==> src/rtl/fetch_sequencer.sv <==
// Debug-link command sequencer for the instruction fetch stage: program load,
// PC reset, free run until the end marker, and single-step execution.
module fetch_sequencer #(
    parameter int NB_DATA = 32,
    parameter int NB_BYTE = 8,
    parameter int NB_LEN  = 16
) (
    input  logic               i_clock,
    input  logic               i_reset,
    input  logic [NB_BYTE-1:0] i_cmd_byte,
    input  logic               i_cmd_valid,
    output logic               o_cmd_ready,
    input  logic               i_is_end,
    output logic [NB_BYTE-1:0] o_load_program_byte,
    output logic               o_load_program_write_enable,
    output logic               o_pc_reset,
    output logic               o_pipeline_enable,
    output logic [3:0]         o_state,
    output logic [NB_DATA-1:0] o_cycle_count,
    output logic               o_done,
    output logic               o_error
);

    typedef enum logic [3:0] {
        ST_IDLE      = 4'd0,
        ST_LEN_LO    = 4'd1,
        ST_LEN_HI    = 4'd2,
        ST_LOAD      = 4'd3,
        ST_PC_RST    = 4'd4,
        ST_RUN       = 4'd5,
        ST_STEP_WAIT = 4'd6,
        ST_STEP_EXEC = 4'd7
    } state_t;

    localparam logic [NB_BYTE-1:0] CMD_LOAD = NB_BYTE'(8'h4C);
    localparam logic [NB_BYTE-1:0] CMD_CONT = NB_BYTE'(8'h43);
    localparam logic [NB_BYTE-1:0] CMD_STEP = NB_BYTE'(8'h53);
    localparam logic [NB_BYTE-1:0] CMD_NEXT = NB_BYTE'(8'h4E);
    localparam logic [NB_BYTE-1:0] CMD_EXIT = NB_BYTE'(8'h45);

    state_t             state_reg;
    logic [NB_BYTE-1:0] len_lo_reg;
    logic [NB_LEN-1:0]  remaining_reg;
    logic [NB_BYTE-1:0] load_byte_reg;
    logic               write_enable_reg;
    logic               pc_reset_reg;
    logic               done_reg;
    logic               error_reg;
    logic [NB_DATA-1:0] cycle_count_reg;

    logic               cmd_accept;
    logic               pipeline_enable;
    logic [NB_LEN-1:0]  len_full;

    // Ready and enable are decoded from state so an async reset drops them at once.
    always_comb begin
        o_cmd_ready = 1'b0;
        case (state_reg)
            ST_IDLE, ST_LEN_LO, ST_LEN_HI, ST_LOAD: o_cmd_ready = 1'b1;
            ST_STEP_WAIT:                           o_cmd_ready = !i_is_end;
            default:                                o_cmd_ready = 1'b0;
        endcase
    end

    always_comb begin
        pipeline_enable = 1'b0;
        case (state_reg)
            ST_RUN:       pipeline_enable = !i_is_end;
            ST_STEP_EXEC: pipeline_enable = 1'b1;
            default:      pipeline_enable = 1'b0;
        endcase
    end

    assign cmd_accept = i_cmd_valid && o_cmd_ready;
    assign len_full   = NB_LEN'({i_cmd_byte, len_lo_reg});

    always_ff @(posedge i_clock or posedge i_reset) begin
        if (i_reset) begin
            state_reg        <= ST_IDLE;
            len_lo_reg       <= '0;
            remaining_reg    <= '0;
            load_byte_reg    <= '0;
            write_enable_reg <= 1'b0;
            pc_reset_reg     <= 1'b0;
            done_reg         <= 1'b0;
            error_reg        <= 1'b0;
            cycle_count_reg  <= '0;
        end else begin
            write_enable_reg <= 1'b0;
            pc_reset_reg     <= 1'b0;
            done_reg         <= 1'b0;
            error_reg        <= 1'b0;
            if (pipeline_enable) begin
                cycle_count_reg <= cycle_count_reg + NB_DATA'(1);
            end

            case (state_reg)
                ST_IDLE: begin
                    if (cmd_accept) begin
                        case (i_cmd_byte)
                            CMD_LOAD: state_reg <= ST_LEN_LO;
                            CMD_CONT: begin
                                cycle_count_reg <= '0;
                                state_reg       <= ST_RUN;
                            end
                            CMD_STEP: begin
                                cycle_count_reg <= '0;
                                state_reg       <= ST_STEP_WAIT;
                            end
                            default:  error_reg <= 1'b1;
                        endcase
                    end
                end
                ST_LEN_LO: begin
                    if (cmd_accept) begin
                        len_lo_reg <= i_cmd_byte;
                        state_reg  <= ST_LEN_HI;
                    end
                end
                ST_LEN_HI: begin
                    if (cmd_accept) begin
                        if (len_full == '0) begin
                            pc_reset_reg <= 1'b1;
                            state_reg    <= ST_PC_RST;
                        end else begin
                            remaining_reg <= len_full;
                            state_reg     <= ST_LOAD;
                        end
                    end
                end
                ST_LOAD: begin
                    if (cmd_accept) begin
                        load_byte_reg    <= i_cmd_byte;
                        write_enable_reg <= 1'b1;
                        remaining_reg    <= remaining_reg - NB_LEN'(1);
                        // PC clear lines up with the final write strobe.
                        if (remaining_reg == NB_LEN'(1)) begin
                            pc_reset_reg <= 1'b1;
                            state_reg    <= ST_PC_RST;
                        end
                    end
                end
                ST_PC_RST: state_reg <= ST_IDLE;
                ST_RUN: begin
                    if (i_is_end) begin
                        done_reg  <= 1'b1;
                        state_reg <= ST_IDLE;
                    end
                end
                ST_STEP_WAIT: begin
                    if (i_is_end) begin
                        done_reg  <= 1'b1;
                        state_reg <= ST_IDLE;
                    end else if (cmd_accept) begin
                        if (i_cmd_byte == CMD_NEXT) begin
                            state_reg <= ST_STEP_EXEC;
                        end else if (i_cmd_byte == CMD_EXIT) begin
                            state_reg <= ST_IDLE;
                        end
                    end
                end
                ST_STEP_EXEC: state_reg <= ST_STEP_WAIT;
                default:      state_reg <= ST_IDLE;
            endcase
        end
    end

    assign o_load_program_byte         = load_byte_reg;
    assign o_load_program_write_enable = write_enable_reg;
    assign o_pc_reset                  = pc_reset_reg;
    assign o_pipeline_enable           = pipeline_enable;
    assign o_state                     = state_reg;
    assign o_cycle_count               = cycle_count_reg;
    assign o_done                      = done_reg;
    assign o_error                     = error_reg;

endmodule

==> config.mk <==
export PLATFORM = asap7
export DESIGN_NAME = fetch_sequencer
export DESIGN_NICKNAME = d
export VERILOG_FILES = /design/src/rtl/fetch_sequencer.sv
export SDC_FILE = /design/constraint.sdc
export NUM_CORES = 1
export LEC_CHECK = 0
export ABC_CLOCK_PERIOD_IN_PS = 530
export BUFFER_PORTS_ARGS = -buffer_cell BUFx4_ASAP7_75t_R
export CAP_MARGIN = 25
export CORE_ASPECT_RATIO = 0.8
export CORE_MARGIN = 0.75
export CORE_UTILIZATION = 45
export CORNER = BC
export DETAILED_ROUTE_END_ITERATION = 12
export GPL_ROUTABILITY_DRIVEN = 0
export PLACE_DENSITY = 0.66
export SLEW_MARGIN = 20
export SYNTH_ARGS = -nofsm -noshare
export SYNTH_HDL_FRONTEND = slang
export SYNTH_SLANG_ARGS = --single-unit
==> constraint.sdc <==
# times in ps, capacitances in fF
create_clock -name i_clock -period 530 [get_ports i_clock]
set_input_delay 106 -clock i_clock [delete_from_list [all_inputs] [get_ports i_clock]]
set_output_delay 106 -clock i_clock [all_outputs]
set_load 2 [all_outputs]
==> results of run 1 <==
[Yosys cell counts]
cell type | count | area share [%]
AND2x2_ASAP7_75t_R | 17 | 2.5
AND3x1_ASAP7_75t_R | 35 | 5.2
AND3x2_ASAP7_75t_R | 2 | 0.35
AND4x1_ASAP7_75t_R | 9 | 1.6
AND4x2_ASAP7_75t_R | 1 | 0.20
AND5x1_ASAP7_75t_R | 4 | 0.79
AO211x2_ASAP7_75t_R | 1 | 0.40
AO21x1_ASAP7_75t_R | 23 | 3.4
AO22x1_ASAP7_75t_R | 4 | 0.89
AO32x1_ASAP7_75t_R | 6 | 1.2
AO33x2_ASAP7_75t_R | 2 | 0.49
AOI211x1_ASAP7_75t_R | 2 | 0.59
AOI21x1_ASAP7_75t_R | 11 | 2.2
AOI22x1_ASAP7_75t_R | 2 | 0.49
BUFx2_ASAP7_75t_R | 22 | 2.7
BUFx3_ASAP7_75t_R | 1 | 0.15
BUFx6f_ASAP7_75t_R | 2 | 0.49
DFFASRHQNx1_ASAP7_75t_R | 71 | 46
INVx1_ASAP7_75t_R | 63 | 4.7
NAND2x1_ASAP7_75t_R | 36 | 5.3
NAND3x1_ASAP7_75t_R | 2 | 0.54
NOR2x1_ASAP7_75t_R | 6 | 0.89
NOR3x1_ASAP7_75t_R | 2 | 0.54
OA211x2_ASAP7_75t_R | 3 | 0.59
OA21x2_ASAP7_75t_R | 30 | 5.2
OAI21x1_ASAP7_75t_R | 8 | 1.6
OAI22x1_ASAP7_75t_R | 7 | 1.7
OR2x2_ASAP7_75t_R | 10 | 1.5
OR2x4_ASAP7_75t_R | 1 | 0.20
OR3x1_ASAP7_75t_R | 25 | 3.7
OR3x4_ASAP7_75t_R | 2 | 0.44
OR4x1_ASAP7_75t_R | 11 | 1.9
OR4x2_ASAP7_75t_R | 2 | 0.40
OR5x1_ASAP7_75t_R | 2 | 0.40
TIEHIx1_ASAP7_75t_R | 1 | 0.074
TIELOx1_ASAP7_75t_R | 1 | 0.074
XNOR2x2_ASAP7_75t_R | 4 | 1.1
[stage by stage]
step | worst slack (ps) | hold WS [ps] | utilization [%]
5_1_grt | 187 | 40.9 | 55.5
6_report | 194 | 39.6 | 55.5
3_3_place_gp | 187 | 39.3 | 53.5
2_1_floorplan | 232 | 37.1 | -
3_5_place_dp | 196 | 39.5 | 53.7
4_1_cts | 195 | 39.6 | 55.0
[worst paths after layout]
| kind | to | slack [ps] | cells after the start | from |
|---|---|---|---|---|
| max | o_cmd_ready | 194 | 4 | o_state[1]$_DFFE_PP0P_ |
| min | remaining_reg[7]$_DFFE_PP0P_ | 40 | 1 | remaining_reg[7]$_DFFE_PP0P_ |
| max reg2reg | o_cycle_count[25]$_DFF_PP0_ | 221 | 6 | o_state[0]$_DFFE_PP0P_ |
| min reg2reg | remaining_reg[7]$_DFFE_PP0P_ | 40 | 1 | remaining_reg[7]$_DFFE_PP0P_ |
| max in group asynchronous | o_cycle_count[16]$_DFF_PP0_ | 379 | 4 | i_reset |
| min in group asynchronous | o_cycle_count[2]$_DFF_PP0_ | 70 | 2 | i_reset |
[power breakdown]
group | internal [mW] | switching (mW)
combinational | 0.205 | 0.181
clock | 0.0744 | 0.0713
sequential | 0.260 | 0.0764
total | 0.539 | 0.328
[logic make-up (layout without fill, tap and decap cells)]
| group | count (synthesis) | in the layout | synth area share [%] |
|---|---|---|---|
| AND/OR/NAND/NOR | 167 | 167 | 26.4 |
| buffers and inverters | 88 | 141 | 8.03 |
| flip-flops | 71 | 71 | 45.6 |
| other | 2 | 72 | 0.148 |
| XOR/XNOR | 4 | 4 | 1.09 |
| AO/OA/AOI/OAI | 99 | 99 | 18.7 |
[routing by layer]
metal / track usage (%) / share of wire [%] / wire length [µm]
M7: 0 / 0 / 0
M6: 0 / 0 / 0
M5: 1.93 / 2.3 / 27
M4: 4.23 / 11 / 128
M3: 15.9 / 44 / 532
M2: 22.2 / 42 / 507
[cell type report]
class | count | area (µm²) | area share, %
timing repair buffer | 63 | 6.97 | 9.82
sequential | 71 | 26.9 | 37.9
multi-input combinational | 270 | 27.3 | 38.4
inverter | 63 | 2.77 | 3.90
clock buffer | 13 | 1.57 | 2.22
tie | 72 | 3.15 | 4.44
clock inverter | 2 | 0.160 | 0.226
tap | 74 | 2.16 | 3.04
==> out/summary.json, run 1 <==
{
  "place": {
    "placed_cells_incl_taps": 611,
    "dpl.hpwl_um": 849,
    "placement.cell_area_um2": 68.6,
    "port_buffers": 60
  },
  "global_route": {
    "grt_first_pass_wirelength_um": 1920,
    "grt_use_total_pct": 8.94,
    "grt.overflow.total": 0,
    "grt_max_degree": 72,
    "grt_pass1_vias": 3926
  },
  "clock_tree": {
    "cts_sink_count": 71,
    "cts_hold_buf": 0,
    "cts-buffers-inserted": 9,
    "worst_skew_late_latency_ps": 48,
    "cts.repair_timing.setup_buffer_count": 0,
    "clock_path_buffers": 2,
    "cts_root_buffer": "BUFx4_ASAP7_75t_R",
    "cts_htree_levels": 3,
    "clk_pin_slew_ps": 18,
    "tritoncts": "done",
    "postCtsResizedCells": 0
  },
  "timing": {
    "fin_skew_ps": 3.49,
    "timing.final.max_slew_violations": 0,
    "finalWorstPathRequiredPeriod_ps": 336,
    "fmax_mhz": 2980,
    "slew_headroom_pct": 42.2,
    "total_negative_slack_for_setup_checks_ps": 0,
    "slew_at_the_pin_closest_to_its_max_slew_limit_ps": 185,
    "period_share_pct": 63.4,
    "hold_violation_total_from_the_final_report": 0,
    "finalSetupViolCount": 0,
    "rsz0062_at_grt": "no"
  },
  "finish": {
    "finish.cell_count_without_fillers": 628,
    "filler_cell_count": 719,
    "finish.net_count": 562,
    "post_route_cells_drive_above_1_share_pct": 27.8,
    "number_of_antenna_diodes": 0,
    "layout.cell_area.non_filler_um2": 71.0,
    "layout_common_cells": "DFFASRHQNx1_ASAP7_75t_R (71), TIEHIx1_ASAP7_75t_R (71), BUFx4_ASAP7_75t_R (69)",
    "area_delta_synth_final_pct": 20.3,
    "largest_reg_flops": 32
  },
  "worst_setup_path": {
    "path_delay_family": "flip-flops",
    "critPathRequiredTime_ps": 424,
    "start_kind": "register",
    "path_buf_inv": 2,
    "critical_path_class": "reg -> out",
    "arrival_ps": 230,
    "timing.critical_path.fanout_max": 11,
    "cp_slowest_cell": "DFFASRHQNx1_ASAP7_75t_R",
    "critical-path-max-stage-delay_ps": 67,
    "path_cells": "INVx1, AND2x2, AO21x1, BUFx4",
    "crit_path_end_kind": "output pin"
  },
  "die": {
    "die_area_um2": 168,
    "die_y_um": 11.7,
    "die_x_um": 14.3,
    "initial_core_utilization_pct": 46.2,
    "core_area_um2": 128,
    "ios": 62,
    "floorplan.rows": 37
  },
  "logic_synthesis": {
    "yosysWarningCount": 1,
    "netlist_instances": 431,
    "synth_sequential_area_ratio_pct": 45.6,
    "synth_area_per_cell_um2": 0.137,
    "ys_types": 37,
    "synth-seq-cells": 71,
    "mappedNetlistArea_um2": 59.0
  },
  "power": {
    "total_power_mw": 0.867,
    "p_per_area_nw_per_um2": 12200,
    "static-leakage-power_nw": 36.3,
    "ir_worst_vdd_uv": 2520
  },
  "route": {
    "wl_um": 1200,
    "vias_per_cell": 6.95,
    "route.detailed.wl_per_inst_um": 1.90,
    "detail_route.iter0.violations": 156,
    "detail_route.drc_violations": 0,
    "ant_nets": 0,
    "drt_pre_antenna_iters": 4,
    "num_vias": 4363
  },
  "job": {
    "max-cap-violations": 0
  },
  "hold_path": {
    "worst_hold_path_type": "reg -> reg"
  },
  "status": {
    "outcome": "completed"
  }
}
No activity file was read; power rests on OpenSTA's default activity.
==> run 2: changes to the inputs <==
ABC_CLOCK_PERIOD_IN_PS = 290   (was 530)
PLACE_DENSITY = 0.69   (was 0.66)
clock period = 290 ps   (was 530 ps; I/O delays follow)
==> run 2 against run 1 <==
Effect of this change:
- wire length down 1.4%
- first-iteration DRC count decreased by 19%
- sequential power rose by 77%
- clock power is 79% higher
- largest power group unchanged
==> out/summary.json, run 2 (same netlist as run 1, synthesis figures left out) <==
{
  "timing": {
    "fmax_mhz": 3880,
    "final.hold.worst_slack": {"value": 31.3, "unit": "ps", "change": "was 39.6 ps"},
    "slew_at_the_pin_closest_to_its_max_slew_limit": {"value": 117, "unit": "ps", "change": "was 185 ps"},
    "slew_headroom": {"value": 63.5, "unit": "%", "change": "was 42.2%"},
    "finalWorstPathRequiredPeriod_ps": 258,
    "rsz0062_at_grt": {"value": "no", "change": "unchanged"},
    "period_share_pct": 88.9,
    "fin_skew": {"value": 3.37, "unit": "ps", "change": "was 3.49 ps"},
    "timing.final.max_slew_violations": {"value": 0, "change": "unchanged"},
    "hold_violation_total_from_the_final_report": {"value": 0, "change": "unchanged"},
    "total_negative_slack_for_setup_checks": {"value": 0, "unit": "ps", "change": "unchanged"},
    "finalSetupViolCount": {"value": 0, "change": "unchanged"},
    "layout_setup_ws": {"value": 32.3, "unit": "ps", "change": "was 194 ps"}
  },
  "finish": {
    "final_design_utilization": {"value": 55.8, "unit": "%", "change": "was 55.5%"},
    "area_delta_synth_final": {"value": 20.8, "unit": "%", "change": "was 20.3%"},
    "number_of_antenna_diodes": {"value": 0, "change": "unchanged"},
    "finish.net_count": {"value": 572, "change": "was 562"},
    "layout_common_cells": {"value": "DFFASRHQNx1_ASAP7_75t_R (71), TIEHIx1_ASAP7_75t_R (71), BUFx4_ASAP7_75t_R (69)", "change": "unchanged"},
    "area_of_the_multi_input_gates": {"value": 27.3, "unit": "µm²", "change": "unchanged"},
    "largest_reg_flops": {"value": 32, "change": "unchanged"},
    "post_route_cells_drive_above_1_share": {"value": 28.8, "unit": "%", "change": "was 27.8%"},
    "filler_cell_count": {"value": 700, "change": "was 719"},
    "layout.cell_area.non_filler": {"value": 71.3, "unit": "µm²", "change": "was 71.0 µm²"},
    "register_area": {"value": 26.9, "unit": "µm²", "change": "unchanged"},
    "finish.cell_count_without_fillers": {"value": 636, "change": "was 628"}
  },
  "power": {
    "p_per_area": {"value": 22400, "unit": "nW/µm²", "change": "was 12200 nW/µm²"},
    "static-leakage-power": {"value": 36.9, "unit": "nW", "change": "was 36.3 nW"},
    "ir_worst_vdd": {"value": 5060, "unit": "µV", "change": "was 2520 µV"},
    "power.combinational.fraction": {"value": 46.3, "unit": "%", "change": "was 44.4%"},
    "internal_power": {"value": 1.00, "unit": "mW", "change": "was 0.539 mW"},
    "clock_power_share": {"value": 16.3, "unit": "%", "change": "was 16.8%"},
    "p_seq_share": {"value": 37.3, "unit": "%", "change": "was 38.8%"},
    "swShare": {"value": 37.2, "unit": "%", "change": "was 37.8%"},
    "power.switching": {"value": 0.595, "unit": "mW", "change": "was 0.328 mW"},
    "total_power": {"value": 1.60, "unit": "mW", "change": "was 0.867 mW"}
  },
  "route": {
    "drt_pre_antenna_iters": {"value": 3, "change": "was 4"},
    "num_vias": {"value": 4427, "change": "was 4363"},
    "detail_route.iter0.violations": {"value": 127, "change": "was 156"},
    "vias_per_cell": {"value": 6.96, "change": "was 6.95"},
    "ant_nets": {"value": 0, "change": "unchanged"},
    "route.detailed.wl_per_inst": {"value": 1.85, "unit": "µm", "change": "was 1.90 µm"},
    "detail_route.drc_violations": {"value": 0, "change": "unchanged"},
    "wl": {"value": 1180, "unit": "µm", "change": "was 1200 µm"}
  },
  "worst_setup_path": {
    "critical_path_class": {"value": "reg -> reg", "change": "was reg -> out"},
    "worst_setup_path_startpoint": {"value": "o_state[2]$_DFFE_PP0P_", "change": "was o_state[1]$_DFFE_PP0P_"},
    "start_kind": {"value": "register", "change": "unchanged"},
    "arrival": {"value": 290, "unit": "ps", "change": "was 230 ps"},
    "endpoint": {"value": "o_cycle_count[25]$_DFF_PP0_", "change": "was o_cmd_ready"},
    "r2r.worst_path.cells": {"value": 6, "change": "unchanged"},
    "timing.critical_path.fanout_max": {"value": 8, "change": "was 11"},
    "regToRegStartpoint": {"value": "o_state[2]$_DFFE_PP0P_", "change": "was o_state[0]$_DFFE_PP0P_"},
    "critPathRequiredTime": {"value": 322, "unit": "ps", "change": "was 424 ps"},
    "worst-r2r-setup-slack": {"value": 32, "unit": "ps", "change": "was 221 ps"},
    "rr_endpoint": {"value": "o_cycle_count[25]$_DFF_PP0_", "change": "unchanged"},
    "crit_path_end_kind": {"value": "register", "change": "was output pin"}
  },
  "place": {
    "placed_cells_incl_taps": {"value": 623, "change": "was 611"},
    "port_buffers": {"value": 60, "change": "unchanged"},
    "dp_slack": {"value": 27.2, "unit": "ps", "change": "was 196 ps"},
    "dpl.hpwl": {"value": 883, "unit": "µm", "change": "was 849 µm"},
    "placement.cell_area": {"value": 69.7, "unit": "µm²", "change": "was 68.6 µm²"}
  },
  "status": {
    "outcome": {"value": "completed", "change": "unchanged"}
  },
  "clock_tree": {
    "tritoncts": {"value": "done", "change": "unchanged"},
    "cts_root_buffer": {"value": "BUFx4_ASAP7_75t_R", "change": "unchanged"},
    "clk_pin_slew": {"value": 16, "unit": "ps", "change": "was 18 ps"},
    "postCtsResizedCells": {"value": 0, "change": "unchanged"},
    "cts_htree_levels": {"value": 3, "change": "unchanged"},
    "cts_hold_buf": {"value": 0, "change": "unchanged"},
    "clock_path_buffers": {"value": 2, "change": "unchanged"},
    "cts.repair_timing.setup_buffer_count": {"value": 0, "change": "unchanged"},
    "worst_skew_late_latency": {"value": 47, "unit": "ps", "change": "was 48 ps"},
    "cts_sink_count": {"value": 71, "change": "unchanged"},
    "cts-buffers-inserted": {"value": 9, "change": "unchanged"}
  },
  "hold_path": {
    "whs_path_depth": {"value": 2, "change": "was 1"},
    "worst_hold_path_type": {"value": "in -> reg", "change": "was reg -> reg"}
  },
  "die": {
    "die_x": {"value": 14.3, "unit": "µm", "change": "unchanged"},
    "die_y": {"value": 11.7, "unit": "µm", "change": "unchanged"},
    "floorplan.rows": {"value": 37, "change": "unchanged"},
    "ios": {"value": 62, "change": "unchanged"},
    "die_area": {"value": 168, "unit": "µm²", "change": "unchanged"},
    "initial_core_utilization": {"value": 46.2, "unit": "%", "change": "unchanged"},
    "core_area": {"value": 128, "unit": "µm²", "change": "unchanged"}
  },
  "global_route": {
    "grt_pass1_vias": {"value": 3936, "change": "was 3926"},
    "grt_use_total": {"value": 8.85, "unit": "%", "change": "was 8.94%"},
    "grt.overflow.total": {"value": 0, "change": "unchanged"},
    "grt_first_pass_wirelength": {"value": 1900, "unit": "µm", "change": "was 1920 µm"},
    "grt_max_degree": {"value": 38, "change": "was 72"}
  },
  "job": {
    "max-cap-violations": {"value": 0, "change": "unchanged"}
  }
}
run 2: area by class of cell:
type                    instances  share of cell area (%)
multi-input cells             270                    38.3
flip-flops and latches         71                    37.7
repair buffers                 73                    10.3
tie cells                      72                    4.41
inverters                      63                    3.88
well taps                      74                    3.02
clock buffers                  13                    2.35
run 2: per-layer routing:
layer  up-vias  wire (µm)  global-route usage (%)
M7           -          0                       0
M6           0          0                       0
M5           0         32                    2.58
M4          41        129                    3.47
M3         272        526                    15.9
M2        2457        490                    21.8
M1        1657          -                       -
run 2: power groups by stage:
stage	sequential, mW	combinational (mW)	clock [mW]
after global routing	0.603	0.773	0.275
after global placement	0.600	0.731	0
final	0.596	0.740	0.261
after CTS	0.594	0.739	0.264
after floorplan	0.575	0.607	0
after detailed placement	0.602	0.738	0
run 2: worst min-delay path by stage:
| stage | start | to | slack, ps |
|---|---|---|---|
| after floorplan | remaining_reg[7]$_DFFE_PP0P_ | remaining_reg[7]$_DFFE_PP0P_ | 37 |
| after global placement | remaining_reg[7]$_DFFE_PP0P_ | remaining_reg[7]$_DFFE_PP0P_ | 39 |
| after detailed placement | remaining_reg[7]$_DFFE_PP0P_ | remaining_reg[7]$_DFFE_PP0P_ | 39 |
| after CTS | i_cmd_valid | o_pc_reset$_DFF_PP0_ | 29 |
| after global routing | i_cmd_valid | o_pc_reset$_DFF_PP0_ | 28 |
| final | i_cmd_valid | o_pc_reset$_DFF_PP0_ | 31 |
run 2: worst max-delay path, cell delays in order, from the launching register on:
cell and delay (ps):
DFFASRHQNx1_ASAP7_75t_R 62, AO211x2_ASAP7_75t_R 30, OR4x1_ASAP7_75t_R 37, OR3x1_ASAP7_75t_R 38, OR3x1_ASAP7_75t_R 30, OR4x1_ASAP7_75t_R 32, AOI21x1_ASAP7_75t_R 10
==> run 3: changes to the inputs <==
CORE_UTILIZATION = 50   (was 45)
PLACE_DENSITY = 0.84   (was 0.69)
==> run 3 against run 2 <==
Effect of this change:
- worst setup slack got worse by 16 ps
- clock power rose by 11%
- sequential share of layout area fell by 0.092 points
- combinational power rose by 1%
- clock-buffer cell count rose by 2
- critical path type is now reg -> out
- via count rose by 1.5%
- wire length rose by 1.5%
- global-route usage rose by 1.1 points
- sequential power barely moved
- sequential cell count did not move
- critical endpoint is now o_cmd_ready
==> out/summary.json, run 3 (same netlist as run 1, synthesis figures left out) <==
{
  "die": {
    "ios": {"value": 62, "change": "unchanged"},
    "core_area": {"value": 114, "unit": "µm²", "change": "was 128 µm²"},
    "die_x": {"value": 13.6, "unit": "µm", "change": "was 14.3 µm"},
    "die_y": {"value": 11.2, "unit": "µm", "change": "was 11.7 µm"},
    "floorplan.rows": {"value": 35, "change": "was 37"},
    "die_area": {"value": 153, "unit": "µm²", "change": "was 168 µm²"},
    "initial_core_utilization": {"value": 51.6, "unit": "%", "change": "was 46.2%"}
  },
  "global_route": {
    "grt_pass1_vias": {"value": 3971, "change": "was 3936"},
    "grt.overflow.total": {"value": 0, "change": "unchanged"},
    "grt_first_pass_wirelength": {"value": 1920, "unit": "µm", "change": "was 1900 µm"},
    "grt_use_total": {"value": 9.95, "unit": "%", "change": "was 8.85%"},
    "grt_max_degree": {"value": 45, "change": "was 38"}
  },
  "clock_tree": {
    "postCtsResizedCells": {"value": 0, "change": "unchanged"},
    "tritoncts": {"value": "done", "change": "unchanged"},
    "cts-buffers-inserted": {"value": 9, "change": "unchanged"},
    "cts_root_buffer": {"value": "BUFx4_ASAP7_75t_R", "change": "unchanged"},
    "clk_pin_slew": {"value": 17, "unit": "ps", "change": "was 16 ps"},
    "cts_sink_count": {"value": 71, "change": "unchanged"},
    "clock_path_buffers": {"value": 2, "change": "unchanged"},
    "worst_skew_late_latency": {"value": 47, "unit": "ps", "change": "about the same"},
    "cts.repair_timing.setup_buffer_count": {"value": 0, "change": "unchanged"},
    "cts_htree_levels": {"value": 3, "change": "unchanged"},
    "cts_hold_buf": {"value": 0, "change": "unchanged"}
  },
  "finish": {
    "final_design_utilization": {"value": 62.6, "unit": "%", "change": "was 55.8%"},
    "post_route_cells_drive_above_1_share": {"value": 29.2, "unit": "%", "change": "was 28.8%"},
    "number_of_antenna_diodes": {"value": 0, "change": "unchanged"},
    "area_of_the_multi_input_gates": {"value": 27.3, "unit": "µm²", "change": "unchanged"},
    "finish.net_count": {"value": 572, "change": "unchanged"},
    "area_delta_synth_final": {"value": 21.1, "unit": "%", "change": "was 20.8%"},
    "register_area": {"value": 26.9, "unit": "µm²", "change": "unchanged"},
    "filler_cell_count": {"value": 614, "change": "was 700"},
    "largest_reg_flops": {"value": 32, "change": "unchanged"},
    "layout_common_cells": {"value": "DFFASRHQNx1_ASAP7_75t_R (71), TIEHIx1_ASAP7_75t_R (71), BUFx4_ASAP7_75t_R (69)", "change": "unchanged"}
  },
  "worst_setup_path": {
    "worst-r2r-setup-slack": {"value": 36, "unit": "ps", "change": "was 32 ps"},
    "critical_path_class": {"value": "reg -> out", "change": "was reg -> reg"},
    "start_kind": {"value": "register", "change": "unchanged"},
    "regToRegStartpoint": {"value": "o_state[1]$_DFFE_PP0P_", "change": "was o_state[2]$_DFFE_PP0P_"},
    "r2r.worst_path.cells": {"value": 7, "change": "was 6"},
    "arrival": {"value": 215, "unit": "ps", "change": "was 290 ps"},
    "timing.critical_path.fanout_max": {"value": 10, "change": "was 8"},
    "crit_path_end_kind": {"value": "output pin", "change": "was register"},
    "critPathRequiredTime": {"value": 232, "unit": "ps", "change": "was 322 ps"},
    "rr_endpoint": {"value": "o_cycle_count[15]$_DFF_PP0_", "change": "was o_cycle_count[25]$_DFF_PP0_"}
  },
  "power": {
    "total_power": {"value": 1.63, "unit": "mW", "change": "was 1.60 mW"},
    "p_per_area": {"value": 22800, "unit": "nW/µm²", "change": "was 22400 nW/µm²"},
    "ir_worst_vdd": {"value": 4960, "unit": "µV", "change": "was 5060 µV"},
    "static-leakage-power": {"value": 37.2, "unit": "nW", "change": "was 36.9 nW"}
  },
  "hold_path": {
    "worst_hold_path_type": {"value": "in -> reg", "change": "unchanged"},
    "whs_path_depth": {"value": 2, "change": "unchanged"},
    "hold_start": {"value": "i_cmd_valid", "change": "unchanged"},
    "hold_worst_path_end": {"value": "o_pc_reset$_DFF_PP0_", "change": "unchanged"}
  },
  "place": {
    "port_buffers": {"value": 60, "change": "unchanged"},
    "dpl.hpwl": {"value": 895, "unit": "µm", "change": "was 883 µm"}
  },
  "route": {
    "wl": {"value": 1200, "unit": "µm", "change": "was 1180 µm"},
    "detail_route.iter0.violations": {"value": 140, "change": "was 127"},
    "dr_wl_m4": {"value": 159, "unit": "µm", "change": "was 129 µm"},
    "drt_pre_antenna_iters": {"value": 4, "change": "was 3"},
    "num_vias": {"value": 4492, "change": "was 4427"},
    "dr_wl_m3": {"value": 559, "unit": "µm", "change": "was 526 µm"},
    "vias_per_cell": {"value": 7.07, "change": "was 6.96"},
    "detail_route.drc_violations": {"value": 0, "change": "unchanged"},
    "route.detailed.wl_per_inst": {"value": 1.89, "unit": "µm", "change": "was 1.85 µm"},
    "highest_routing_layer_actually_used": {"value": "M5", "change": "unchanged"},
    "ant_nets": {"value": 0, "change": "unchanged"},
    "m2_length": {"value": 441, "unit": "µm", "change": "was 490 µm"}
  },
  "timing": {
    "slew_headroom": {"value": 68.5, "unit": "%", "change": "was 63.5%"},
    "fin_skew": {"value": 3.43, "unit": "ps", "change": "was 3.37 ps"},
    "slew_at_the_pin_closest_to_its_max_slew_limit": {"value": 101, "unit": "ps", "change": "was 117 ps"},
    "total_negative_slack_for_setup_checks": {"value": 0, "unit": "ps", "change": "unchanged"},
    "hold_violation_total_from_the_final_report": {"value": 0, "change": "unchanged"},
    "final.hold.worst_slack": {"value": 30.9, "unit": "ps", "change": "was 31.3 ps"},
    "timing.final.max_slew_violations": {"value": 0, "change": "unchanged"},
    "period_share": {"value": 94.3, "unit": "%", "change": "was 88.9%"},
    "rsz0062_at_grt": {"value": "no", "change": "unchanged"},
    "finalSetupViolCount": {"value": 0, "change": "unchanged"},
    "fmax": {"value": 3660, "unit": "MHz", "change": "was 3880 MHz"},
    "finalWorstPathRequiredPeriod": {"value": 273, "unit": "ps", "change": "was 258 ps"}
  },
  "status": {
    "outcome": {"value": "completed", "change": "unchanged"}
  },
  "job": {
    "max-cap-violations": {"value": 0, "change": "unchanged"}
  }
}
[run 3: final cells by class]
class	instances	share of cell area [%]
multi-input cells	270	38.2
flip-flops and latches	71	37.6
repair buffers	73	10.3
tie cells	72	4.40
inverters	63	3.87
well taps	70	2.85
clock buffers	15	2.63
clock inverters	1	0.122
[run 3: worst max-delay path: stages, from the launching register on]
cell,delay (ps)
DFFASRHQNx1_ASAP7_75t_R,46
BUFx3_ASAP7_75t_R,23
INVx1_ASAP7_75t_R,26
AND2x2_ASAP7_75t_R,26
AO21x1_ASAP7_75t_R,22
BUFx4_ASAP7_75t_R,23
[run 3: worst max-delay path by stage]
stage / endpoint / slack (ps) / startpoint
CTS: o_cmd_ready / 18 / o_state[1]$_DFFE_PP0P_
global route: o_cmd_ready / 8 / o_state[1]$_DFFE_PP0P_
floorplan: remaining_reg[0]$_DFFE_PP0P_ / 40 / i_cmd_byte[1]
detailed placement: remaining_reg[9]$_DFFE_PP0P_ / 25 / i_cmd_byte[1]
global placement: remaining_reg[0]$_DFFE_PP0P_ / 28 / i_cmd_byte[1]
finish: o_cmd_ready / 17 / o_state[1]$_DFFE_PP0P_
[run 3: power breakdown]
part | leakage (nW) | internal [mW] | switching, mW
clock network | 1.60 | 0.162 | 0.128
logic | 27.6 | 0.385 | 0.364
registers | 8.01 | 0.475 | 0.118
[run 3: metrics by stage]
stage	setup WS [ps]	std cells	area, µm²
final	16.7	635	71.5
after global routing	8.19	635	71.5
after CTS	17.5	635	71.5
after detailed placement	24.5	619	69.5
after global placement	27.9	619	69.5
after floorplan	39.5	501	62.1
[run 3: metal layers]
layer | GRT usage, % | vias up
M1 | - | 1660
M6 | 0 | 0
M2 | 24.8 | 2462
M3 | 18.1 | 323
M7 | 0 | -
M4 | 3.46 | 47
M5 | 2.84 | 0
